File: src/rtl/truth_table_probe.sv
// truth_table_probe: sweeps the four {x1,x0} input vectors through a
// two-input combinational block under test. After a programmable settle
// time it samples NUM_CH response lines for each vector. The completed
// 4-bit truth table of every channel is returned over a valid/ready
// handshake.
module truth_table_probe #(
  parameter int NUM_CH        = 18,
  parameter int SETTLE_CYCLES = 2    // legal range 0..15
) (
  input  logic                  clk,
  input  logic                  rst,
  input  logic                  start,
  output logic                  busy,
  output logic                  x0,
  output logic                  x1,
  input  logic [NUM_CH-1:0]     sense,
  output logic                  tt_valid,
  input  logic                  tt_ready,
  output logic [4*NUM_CH-1:0]   tt_data,
  output logic [NUM_CH-1:0]     const_mask
);

  typedef enum logic [1:0] {
    IDLE  = 2'd0,
    DRIVE = 2'd1,
    HOLD  = 2'd2
  } state_t;

  // Last settle count of a vector slot; each slot lasts SETTLE_CYCLES+1 cycles.
  localparam logic [3:0] SETTLE_LAST = 4'(SETTLE_CYCLES);

  state_t              state;
  logic [1:0]          vec;
  logic [3:0]          settle;
  logic [4*NUM_CH-1:0] work;       // partially collected table
  logic [4*NUM_CH-1:0] captured;   // work with the current sense merged in
  logic [NUM_CH-1:0]   mask_next;
  logic                slot_end;

  // The current vector slot ends at the next edge.
  always_comb begin
    slot_end = (settle == SETTLE_LAST);
  end

  // Merge the live sense lines into bit 'vec' of every channel's nibble.
  always_comb begin
    // NOTE: every combinational output gets a default first so no path leaves it unassigned (no latch).
    captured = work;
    for (int i = 0; i < NUM_CH; i++) begin
      captured[4*i + int'(vec)] = sense[i];
    end
  end

  // A channel is constant when its completed table is all zeros or all ones.
  always_comb begin
    mask_next = '0;
    for (int i = 0; i < NUM_CH; i++) begin
      mask_next[i] = (captured[4*i +: 4] == 4'h0) || (captured[4*i +: 4] == 4'hF);
    end
  end

  // Sweep sequencer: drives the vectors, captures the responses, and holds the result.
  always_ff @(posedge clk) begin
    // NOTE: state uses non-blocking assignments so every register samples pre-edge values.
    if (rst) begin
      // NOTE: the result and work registers are cleared as well, so no stale partial table survives a reset.
      state      <= IDLE;
      vec        <= 2'd0;
      settle     <= 4'd0;
      busy       <= 1'b0;
      x0         <= 1'b0;
      x1         <= 1'b0;
      tt_valid   <= 1'b0;
      tt_data    <= '0;
      const_mask <= '0;
      work       <= '0;
    end else begin
      case (state)
        IDLE: begin
          if (start) begin
            state    <= DRIVE;
            busy     <= 1'b1;
            vec      <= 2'd0;
            settle   <= 4'd0;
            {x1, x0} <= 2'd0;
            work     <= '0;
          end
        end

        DRIVE: begin
          if (slot_end) begin
            work   <= captured;
            settle <= 4'd0;
            if (vec == 2'd3) begin
              // The table is complete: present it and park the stimulus at 00.
              state      <= HOLD;
              busy       <= 1'b0;
              tt_valid   <= 1'b1;
              tt_data    <= captured;
              const_mask <= mask_next;
              {x1, x0}   <= 2'd0;
            end else begin
              vec      <= vec + 2'd1;
              {x1, x0} <= vec + 2'd1;
            end
          end else begin
            settle <= settle + 4'd1;
          end
        end

        HOLD: begin
          // start is deliberately ignored here, even in the handshake cycle.
          if (tt_ready) begin
            tt_valid <= 1'b0;
            state    <= IDLE;
          end
        end

        default: begin
          state    <= IDLE;
          busy     <= 1'b0;
          tt_valid <= 1'b0;
          {x1, x0} <= 2'd0;
        end
      endcase
    end
  end

endmodule
File: config.mk
export PLATFORM = ihp-sg13g2
export DESIGN_NAME = truth_table_probe
export DESIGN_NICKNAME = d
export VERILOG_FILES = /design/src/rtl/truth_table_probe.sv
export SDC_FILE = /design/constraint.sdc
export NUM_CORES = 1
export LEC_CHECK = 0
export ABC_AREA = 1
export BUFFER_PORTS_ARGS = -buffer_cell sg13g2_buf_2
export CAP_MARGIN = 20
export CORE_MARGIN = 25
export CORE_UTILIZATION = 45
export CTS_BUF_LIST = sg13g2_buf_2 sg13g2_buf_4 sg13g2_buf_8
export CTS_CLUSTER_DIAMETER = 30
export DETAILED_ROUTE_END_ITERATION = 10
export GPL_TIMING_DRIVEN = 1
export PLACE_DENSITY_LB_ADDON = 0.05
export SETUP_SLACK_MARGIN = 0.4
export SYNTH_ARGS = -nofsm -noshare
export SYNTH_HDL_FRONTEND = slang
export SYNTH_SLANG_ARGS = --single-unit
File: constraint.sdc
create_clock -name clk -period 2 [get_ports clk]
set_input_delay 0.4 -clock clk [delete_from_list [all_inputs] [get_ports clk]]
set_output_delay 0.4 -clock clk [all_outputs]
set_load 0.05 [all_outputs]
Word level (Yosys, flattened, before mapping)
Cells that the tools add are included.
{"block": "totals", "regBits": 174, "wordCells": 242, "in_bits": 22, "out_inout_bits": 94}
{"block": "classes", "n_bitwise": 2, "n_addsub": 19, "n_eq_ne": 27, "n_reduce_logical": 64, "magnitude_cmp": 36, "n_mux": 84}
{"operator": "72-bit bitwise mux", "n": 18}
{"operator": "72-bit 2-to-1 mux", "n": 2}
{"operator": "72-bit case mux with 2 select lines", "n": 1}
{"operator": "1-bit demux with 7-bit select", "n": 17}
{"operator": "4-bit equality test (second input constant)", "n": 18}
{"operator": "4-bit logical NOT", "n": 18}
{"operator": "7-bit by 8-bit less-than comparator with 1-bit output (second input constant)", "n": 8}
{"operator": "6-bit by 2-bit adder with 7-bit output (first input constant)", "n": 8}
{"operator": "7-bit by 1-bit greater-or-equal comparator with 1-bit output (second input constant)", "n": 8}
{"operator": "6-bit by 8-bit less-than comparator with 1-bit output (second input constant)", "n": 4}
{"operator": "1-bit 2-to-1 mux", "n": 29}
{"operator": "5-bit by 2-bit adder with 6-bit output (first input constant)", "n": 4}
{"operator": "6-bit by 1-bit greater-or-equal comparator with 1-bit output (second input constant)", "n": 4}
{"operator": "1-bit logical AND", "n": 18}
{"operator": "1-bit logical OR", "n": 18}
{"operator": "7-bit by 2-bit adder with 8-bit output (first input constant)", "n": 2}
{"operator": "8-bit by 1-bit greater-or-equal comparator with 1-bit output (second input constant)", "n": 2}
{"operator": "5-bit by 8-bit less-than comparator with 1-bit output (second input constant)", "n": 2}
{"operator": "8-bit less-than comparator (second input constant)", "n": 2}
{"operator": "4-bit AND reduction", "n": 4}
{"operator": "2-bit 2-to-1 mux", "n": 7}
{"operator": "1-bit case mux with 3 select lines", "n": 4}
{"operator": "4-bit by 2-bit adder with 5-bit output (first input constant)", "n": 2}
{"operator": "5-bit by 1-bit greater-or-equal comparator with 1-bit output (second input constant)", "n": 2}
{"operator": "other kinds (21)", "n": 30}

Logic depth before layout (Yosys ltp)
Gate-level depths: netlist of run 1.
{"block": "depth", "depth_word": 24, "ltp_mapped": 12, "depth_no_buf": 10}

Worst setup path after synthesis of run 1
OpenSTA, ideal clock, no wires.
{"block": "synth_timing", "path_kind": "input port to flip-flop", "from": "input start", "to": "register work[71]", "n_path_buf": 2, "stages": 9, "arrival_time_ns": 0.908, "path_slack_ns": 0.965, "required_time_ns": 1.872, "path_cell_list": "nor2_2 > inv_2 > nand2_2 > inv_2 > a21oi_2 > buf_8 > buf_8 > nand2_1 > o21ai_1"}
{"block": "synth_between", "elab_chain_len": 2}
{"element": "from (decl)", "line_no": "12", "text": "input logic start,"}
{"element": "2-bit inequality test (no line)"}
{"element": "3-bit AND reduction (no line)"}
{"element": "to (signal assigned)", "line_no": "92", "text": "work <= captured;"}
{"element": "to (decl)", "line_no": "35", "text": "logic [4*NUM_CH-1:0] work;"}
No other way between the ends.
A chain may end at the register's enable or synchronous reset.

Worst setup path after layout of run 1
{"block": "layout_timing", "from": "register vec[0]", "to": "register const_mask[16]"}
{"block": "layout_between", "elab_chain_len": 24, "word_cells_on_any_way": 124, "cone_classes": "add/sub (17); order compare (34); eq/ne (2); mux (51); reduce/logical (20)"}
{"element": "from (decl)", "line_no": "33", "text": "logic [1:0] vec;"}
{"element": "from (signal assigned)", "line_no": "103", "text": "vec <= vec + 2'd1;"}
{"element": "3-bit by 2-bit adder with 4-bit output", "line_no": "50", "text": "captured[4*i + int'(vec)] = sense[i];"}
{"element": "4-bit by 8-bit less-than comparator with 1-bit output (not written as such) / 4-bit by 1-bit greater-or-equal comparator with 1-bit output (equally long branches)", "line_no": "50"}
{"element": "1-bit logical AND (not written as such)", "line_no": "50"}
{"element": "1-bit 2-to-1 mux (not written as such)", "line_no": "50"}
{"element": "1-bit demux with 7-bit select", "line_no": "50"}
{"element": "72-bit bitwise mux (17 in series)", "line_no": "50"}
{"element": "4-bit equality test / 4-bit logical NOT (equally long branches)", "line_no": "58", "text": "mask_next[i] = (captured[4*i +: 4] == 4'h0) || (captured[4*i +: 4] == 4'hF);"}
{"element": "1-bit logical OR", "line_no": "58"}
{"element": "to (signal assigned)", "line_no": "100", "text": "const_mask <= mask_next;"}
{"element": "to (decl)", "line_no": "20", "text": "output logic [NUM_CH-1:0] const_mask"}
Several ways; a longest one is shown, not always the timed one.

==> flow_summary.json, run 1 <==
{
  "busiest_layer": "Metal2",
  "globalRoutemetal3Util_pct": 13.6,
  "cts_buffers": 49,
  "status": "finished, violations left",
  "overflow": 0,
  "diodes": 0,
  "maxSlewHeadroom_pct": 88.7,
  "cts.clk_slew.worst_paths_ns": 0.03,
  "drive_above_1_share_pct": 15.1,
  "grt_max_degree": 17,
  "drv_cap": 0,
  "root_buffer": "buf_8",
  "die_x_um": 241,
  "grt_use_metal2_pct": 17.2,
  "ys_ff_latch": 174,
  "io_buffers": 115,
  "worstMarginPinSlew_ns": 0.282,
  "worst-setup-path-type": "reg2reg",
  "synthTopCellsByArea": "dfrbpq_1 (52%), nand2_1 (14%), o21ai_1 (8.4%), a21oi_1 (5.4%), inv_1 (4.2%)",
  "crit_required_ns": 2.18,
  "wl_metal3_um": 15900,
  "ioPinCount": 116,
  "initial_core_util_pct": 45.6,
  "crit_top_cell": "nand2_1",
  "via_count": 7551,
  "area_delta_synth_final_pct": 19.9,
  "place_congestion": 0.509,
  "grt_pass1_vias": 8149,
  "synth.most_common_cell": "nand2_1",
  "grt_first_pass_wirelength_um": 52000,
  "setup_tns_ns": 0,
  "antenna_left": 0,
  "period_share_pct": 71.7,
  "cts_tree": "built",
  "synth_top_area_share_pct": 51.9,
  "avgViaCountPerCell": 5.05,
  "drv_fanout": 1,
  "die_y_um": 241,
  "drt-total-wl_um": 32900,
  "hold_viol": 0,
  "violations": "fanout limit",
  "synthTopCellsByCount": "nand2_1 (328), dfrbpq_1 (174), o21ai_1 (153)",
  "drc": 0,
  "finalSetupViolCount": 0,
  "syn-cell-area_um2": 16400,
  "cp_num_buf_inv": 3,
  "power.density_nw_per_um2": 397,
  "cts.sinks": 174,
  "crit_family": "buffers and inverters",
  "synth_comb_area_leader": "simple AND/OR/NAND/NOR gates",
  "maxSlewViolCount": 0,
  "cp.arrival_ns": 1.62,
  "fmax_mhz": 697,
  "first_pass_iters": 4,
  "critPathCaptureType": "flop",
  "synthFlopType": "dfrbpq_1",
  "hold_buffers": 0,
  "power.total_uw": 7820,
  "layout_min_cycle_time_ns": 1.43,
  "die_area_um2": 58100,
  "drt_iter0_markers": 371,
  "wl_per_cell_um": 22.0,
  "syn_inst": 1101,
  "well_tap_count": 0,
  "min_path_type": "reg2reg",
  "yosysWarnings": 1,
  "row_count": 50,
  "irDropWorstVdd_mv": 8.33,
  "crit_fanout": 8,
  "start_kind": "flop",
  "crit_chain": "inv_4 > nand2_2 > buf_1 > buf_1 > nand2_1 > nand2_1 > nand2_1 > nor2_1 > nor2_1 > a21oi_1",
  "synth-xor-area-share_pct": 0.0883,
  "synth-simple-area-share_pct": 21.7,
  "hpwl_um": 25600,
  "yosysSeqAreaShare_pct": 51.9,
  "cts.path.max_buffers": 3,
  "synth_mux_area_share_pct": 0,
  "post_synth.cell_area_avg_um2": 14.9,
  "yosysTopAreaCell": "dfrbpq_1",
  "synth_compound_area_share_pct": 14.9,
  "core_area_um2": 36000,
  "clk_latency_ns": 0.31,
  "clock_skew_ns": 0.00618,
  "grtUsagemetal4_pct": 0,
  "cpMaxStageDelayCell": "buf_1",
  "grt_use_total_pct": 7.63,
  "h-tree-depth": 5,
  "antenna_found_initial": 0,
  "grt_setup_unrepaired": "false",
  "p_leak_uw": 1.09,
  "finalNetCount": 1506,
  "slowest_delay_ns": 0.27,
  "yosysUniqueCellTypes": 25,
  "wl_metal4_um": 415,
  "drt-metal2-wl_um": 16600
}
[sequential cells by signal (all words and copies together) (netlist names)]
register,flops
tt_data,72
work,72
const_mask,18
settle,4
state,2
vec,2
busy,1
tt_valid,1
x0,1
x1,1
[cells in the final DEF, fill, tap and decap left out]
cell,netlist,routed
inv_1,127,141
buf_1,11,92
nor3_1,2,2
nor2_2,17,17
tiehi,1,174
xnor2_1,1,1
inv_4,3,3
nor2b_1,14,14
buf_4,21,5
nand2_2,10,11
buf_8,25,49
buf_2,2,123
o21ai_1,153,153
a21oi_2,12,12
nand3_1,21,21
inv_2,4,4
nand2_1,328,327
nor2_1,59,59
a21oi_1,98,98
dfrbpq_1,174,174
inv_8,2,2
nand2b_1,11,11
or2_1,1,1
nand4_1,2,2
[area by class of cell]
class | instances | area (um2)
multi-input combinational | 729 | 6040
clock inverter | 14 | 76.2
inverter | 136 | 789
sequential | 174 | 8520
fill | 2146 | 16300
clock buffer | 49 | 1160
timing repair buffer | 220 | 1860
tie | 174 | 1260
[worst min-delay path, delay by kind of cell (launching register included)]
kind                   cells  cell delay, ns
buffers and inverters      1            0.03
AO/OA/AOI/OAI              1            0.05
flip-flops                 1            0.17
[report_power, final]
part           total (uW)  switching, uW  internal (uW)
sequential           4730           4.37           4720
combinational         230            170           59.6
clock                2860           1050           1810
[worst paths after layout]
path / start / end / slack [ns] / cells past startpoint
worst max-delay path: vec[0] / const_mask[16] / 0.57 / 10
worst min-delay path: tt_data[69] / tt_data[69] / 0.28 / 2
worst max register to register: vec[0] / const_mask[16] / 0.57 / 10
worst min register to register: tt_data[69] / tt_data[69] / 0.28 / 2
[cells by family after synthesis]
kind of cell,Yosys count
AO/OA/AOI/OAI,263
XOR/XNOR,1
buffers and inverters,197
flip-flops,174
other,1
AND/OR/NAND/NOR,465
[per-layer routing]
layer	vias to the layer above	part of all wire, %
Metal1	4212	-
Metal2	3274	50
Metal3	65	48
Metal4	0	1.3
Metal5	-	0
[through the flow]
stage	instances	worst slack, ns	area [um2]	util [%]	hold slack (ns)
after CTS	1489	0.449	19600	54.5	0.267
after detailed placement	1426	0.431	18400	51.1	0.277
after global routing	1496	0.408	19700	54.7	0.260
final	1496	0.566	19700	54.7	0.282
after global placement	1426	0.459	18400	51.1	0.276
after floorplan	1274	0.965	17700	-	0.263
[timing repair]
item                                    4_1_cts  5_1_grt
setup buffers                                 0        7
endpoints found under the setup margin        0       54
gates resized for setup                       0        1
(Power assumes the default switching activity.)
==> run 2: changes to the inputs <==
- ABC_AREA: 1 -> 0
- clock period: 2 -> 1.45 ns (I/O delays scaled with it)
==> flow_summary.json, run 2 <==
{
  "clk_latency_ns": 0.31,
  "start_kind": "flop",
  "core_area_um2": 33500,
  "crit_required_ns": 1.63,
  "setup_tns_ns": 0,
  "first_pass_iters": 4,
  "p_leak_uw": 0.881,
  "root_buffer": "buf_8",
  "most-common-layout-cells": "tiehi (174), dfrbpq_1 (169), buf_2 (135), buf_8 (79), a21o_1 (74)",
  "drc": 0,
  "wl_per_cell_um": 25.8,
  "yosysWarnings": 1,
  "initial_core_util_pct": 46.2,
  "drv_fanout": 1,
  "die_area_um2": 55500,
  "drt-total-wl_um": 32800,
  "grt_use_total_pct": 7.83,
  "wl_metal3_um": 14200,
  "drive_above_1_share_pct": 35.5,
  "area_delta_synth_final_pct": 41.4,
  "via_count": 6896,
  "power.total_uw": 10900,
  "wl_metal4_um": 180,
  "cts_buffers": 49,
  "place_congestion": 0.508,
  "crit_fanout": 8,
  "cts.sinks": 174,
  "antenna_found_initial": 0,
  "synthTopCellsByArea": "dfrbpq_1 (55%), mux2_1 (8.4%), a21o_1 (6.1%), a21oi_1 (4.7%), nor2b_1 (4.5%)",
  "drv_cap": 0,
  "r2r-start": "settle[0]",
  "die_x_um": 236,
  "hold_buffers": 0,
  "io_buffers": 115,
  "yosysSeqAreaShare_pct": 55.0,
  "cts.clk_slew.worst_paths_ns": 0.03,
  "overflow": 0,
  "status": "finished, violations left",
  "yosysUniqueCellTypes": 28,
  "grt_first_pass_wirelength_um": 50600,
  "h-tree-depth": 5,
  "worst-setup-path-type": "reg2reg",
  "maxSlewViolCount": 0,
  "synth.most_common_cell": "dfrbpq_1",
  "grt_pass1_vias": 7484,
  "worstMarginPinSlew_ns": 0.251,
  "hp-start": "tt_ready",
  "finalSetupViolCount": 0,
  "syn_inst": 830,
  "period_share_pct": 91.4,
  "min_path_type": "in2reg",
  "ioPinCount": 116,
  "synthFlopType": "dfrbpq_1",
  "nFillCells": 1658,
  "layout_min_cycle_time_ns": 1.32,
  "grt_max_degree": 17,
  "row_count": 48,
  "violations": "fanout limit",
  "synthTopCellsByCount": "dfrbpq_1 (174), a21oi_1 (80), nor2b_1 (76)",
  "finalNetCount": 1283,
  "diodes": 0,
  "antenna_left": 0,
  "syn-cell-area_um2": 15500,
  "clock_skew_ns": 0.00629,
  "cts_tree": "built",
  "yosysTopAreaCell": "dfrbpq_1",
  "hpwl_um": 24500,
  "grt_setup_unrepaired": "true",
  "power.density_nw_per_um2": 495,
  "drt_iter0_markers": 275,
  "fmax_mhz": 755,
  "startpoint": "settle[0]",
  "avgViaCountPerCell": 5.42,
  "drt-metal2-wl_um": 18400,
  "die_y_um": 236,
  "cp.arrival_ns": 1.51,
  "irDropWorstVdd_mv": 9.78,
  "synth_top_area_share_pct": 55.0,
  "top_regs": "tt_data x72, work x72, const_mask x18",
  "final_common_cell": "tiehi",
  "maxSlewHeadroom_pct": 90.0,
  "hold_viol": 0,
  "cts.path.max_buffers": 3,
  "post_synth.cell_area_avg_um2": 18.7,
  "ys_ff_latch": 174,
  "critPathCaptureType": "flop",
  "well_tap_count": 0
}
==> run 2: cell types whose count changed after synthesis, moves of 18 or more <==
cell,change
a21o_1,+74
a21oi_1,-18
a221oi_1,+19
buf_2,+30
buf_8,-20
inv_1,-105
mux2_1,+72
nand2_1,-271
nand3_1,+34
nor2b_1,+62
nor3_1,+20
nor4_1,+18
o21ai_1,-145
==> run 2: final cells by class <==
type	instances	area, um2	share of cell area, %
flip-flops and latches	174	8530	39.0
multi-input cells	564	6910	31.6
repair buffers	276	3840	17.5
tie cells	174	1260	5.77
clock buffers	49	1160	5.28
inverters	22	122	0.555
clock inverters	14	76.2	0.348
==> run 2: worst paths after layout <==
check / slack, ns / cells after the start / to
setup / recovery: 0.13 / 8 / work[12]
hold / removal: 0.22 / 3 / tt_valid
setup reg to reg: 0.13 / 8 / work[12]
hold reg to reg: 0.29 / 2 / tt_data[20]
==> run 2: worst max-delay path, stage by stage, from the launching register on <==
cell      delay [ns]
dfrbpq_2        0.20
nand2b_1        0.13
nor4_2          0.20
buf_2           0.14
nand2_2         0.13
buf_8           0.15
buf_16          0.09
nor2b_1         0.08
a21o_1          0.10
==> run 2: power by group <==
| part | internal (uW) | switching [uW] | total [uW] |
|---|---|---|---|
| sequential | 6510 | 6.41 | 6520 |
| combinational | 148 | 216 | 364 |
| clock | 2500 | 1460 | 3970 |
| total | 9170 | 1680 | 10900 |
==> run 2: metrics by stage <==
step,worst slack (ns),cell area (um2),utilization (%),cells,hold slack [ns]
final,0.125,21900,65.3,1273,0.216
after global routing,0.0891,21900,65.3,1273,0.197
after CTS,0.227,21000,62.7,1252,0.196
after detailed placement,0.0726,18100,54.1,1166,0.283
after global placement,0.0766,18100,54.1,1166,0.283
after floorplan,0.319,17200,-,1003,0.291
==> run 2: cells by family after synthesis <==
| group | count (synthesis) | synth area share [%] |
|---|---|---|
| and+or+nand+nor | 307 | 17.3 |
| other | 1 | 0.0468 |
| muxes | 72 | 8.43 |
| DFF | 174 | 55.0 |
| xor gates and xnor gates | 1 | 0.0937 |
| buffers and inverters | 91 | 5.90 |
| AOI/OAI and AO/OA | 184 | 13.2 |
==> run 2: timing repair <==
action	in CTS	in global routing
pin swaps	57	29
setup buffers	23	21
endpoints found under the setup margin	166	167
gates resized for setup	234	112
==> run 2: layer usage <==
layer / global-route usage, % / vias to the layer above / part of all wire (%)
Metal5: 0 / - / 0
Metal3: 12.6 / 47 / 43
Metal4: 0 / 0 / 0.55
Metal1: - / 3761 / -
Metal2: 19.4 / 3088 / 56
==> run 3: changes to the inputs <==
- CELL_PAD_IN_SITES_DETAIL_PLACEMENT: default -> 0
- CELL_PAD_IN_SITES_GLOBAL_PLACEMENT: default -> 2
- CORE_UTILIZATION: 45 -> 41
==> flow_summary.json, run 3 (synthesis results as in run 2) <==
{
  "status": "finished, violations left",
  "violations": "fanout limit",
  "wl_metal3_um": 14800,
  "final_area_um2": 22400,
  "maxSlewViolCount": 0,
  "wl_per_cell_um": 25.4,
  "drive_above_1_share_pct": 35.8,
  "initial_core_util_pct": 41.4,
  "drt_iter0_markers": 287,
  "cts_tree": "built",
  "avgViaCountPerCell": 5.44,
  "cp_num_buf_inv": 3,
  "finalNetCount": 1329,
  "drv_fanout": 1,
  "clk_latency_ns": 0.31,
  "placed_area_um2": 18300,
  "well_tap_count": 0,
  "drv_cap": 0,
  "worst-setup-path-type": "reg2reg",
  "fmax_mhz": 816,
  "grt_first_pass_wirelength_um": 52600,
  "min_path_type": "in2reg",
  "crit_required_ns": 1.60,
  "root_buffer": "buf_8",
  "crit_fanout": 7,
  "hold_viol": 0,
  "area_delta_synth_final_pct": 44.9,
  "grt_max_degree": 17,
  "drt-total-wl_um": 33500,
  "cpMaxStageDelayCell": "dfrbpq_1",
  "drc": 0,
  "die_y_um": 244,
  "setup_tns_ns": 0,
  "drt-metal2-wl_um": 18300,
  "maxSlewHeadroom_pct": 90.2,
  "hpwl_um": 24800,
  "first_pass_iters": 5,
  "clock_skew_ns": 0.00524,
  "crit_family": "buffers and inverters",
  "worstMarginPinSlew_ns": 0.244,
  "io_buffers": 115,
  "utilization_pct": 60.0,
  "overflow": 0,
  "final_common_cell": "tiehi",
  "layout_min_cycle_time_ns": 1.23,
  "top_regs": "tt_data x72, work x72, const_mask x18",
  "critPathCaptureType": "flop",
  "via_count": 7179,
  "start_kind": "flop",
  "hold_buffers": 0,
  "cts.sinks": 174,
  "row_count": 51,
  "antenna_left": 0,
  "most-common-layout-cells": "tiehi (174), dfrbpq_1 (169), buf_2 (150), buf_1 (92), buf_8 (91)",
  "p_leak_uw": 1.09,
  "grt_use_total_pct": 7.59,
  "h-tree-depth": 5,
  "slowest_delay_ns": 0.17,
  "cts_buffers": 49,
  "cp.arrival_ns": 1.38,
  "place_congestion": 0.483,
  "finalSetupViolCount": 0,
  "grt_setup_unrepaired": "true",
  "die_x_um": 244,
  "period_share_pct": 84.5,
  "grt_pass1_vias": 7834,
  "cts.path.max_buffers": 3,
  "power.density_nw_per_um2": 486,
  "wl_metal4_um": 427,
  "crit_chain": "nand2b_2 > nor4_2 > buf_2 > nand2_2 > buf_8 > buf_16 > a221oi_1",
  "irDropWorstVdd_mv": 6.72,
  "cts.clk_slew.worst_paths_ns": 0.03,
  "ioPinCount": 116,
  "core_area_um2": 37400,
  "antenna_found_initial": 0,
  "hold_slack_ns": 0.175,
  "die_area_um2": 59700,
  "diodes": 0
}
run 3: layout make-up:
class / instances / area (um2)
clock buffer: 49 / 1160
clock inverter: 14 / 76.2
fill: 2002 / 14900
inverter: 22 / 122
multi-input combinational: 564 / 6830
sequential: 174 / 8530
tie: 174 / 1260
timing repair buffer: 322 / 4470
run 3: worst reg2reg max path: stages (launching register included):
cell	delay (ns)
dfrbpq_1	0.17
nand2b_2	0.11
nor4_2	0.14
buf_2	0.15
nand2_2	0.10
buf_8	0.14
buf_16	0.09
a221oi_1	0.16
run 3: report_power, final:
group / internal [uW] / total [uW] / switching [uW]
Sequential: 6510 / 6520 / 5.15
Clock: 2500 / 3970 / 1460
Combinational: 186 / 412 / 226
Total: 9200 / 10900 / 1700
run 3: through the flow:
stage / setup WS, ns / total power [uW] / cells
global route: 0.133 / 11200 / 1319
CTS: 0.228 / 10900 / 1311
floorplan: 0.319 / 6780 / 1003
detailed placement: 0.00258 / 6880 / 1172
global placement: 0.0258 / 6880 / 1172
finish: 0.225 / 10900 / 1319
run 3: path summary, 6_finish.rpt:
path / startpoint / endpoint / slack, ns / cells past startpoint
setup / recovery: settle[0] / const_mask[17] / 0.22 / 7
hold / removal: rst / const_mask[13] / 0.17 / 2
setup reg to reg: settle[0] / const_mask[17] / 0.22 / 7
hold reg to reg: tt_data[2] / tt_data[2] / 0.29 / 2
run 3: metal layers:
metal	GRT usage (%)	share of wire, %
Metal5	0	0
Metal4	0.0220	1.3
Metal3	12.2	44
Metal2	18.8	55
run 3: timing repair:
item	4_1_cts	5_1_grt
pin swaps	58	17
resized for setup	266	76
setup buffers	76	8
endpoints found under the setup margin	168	171
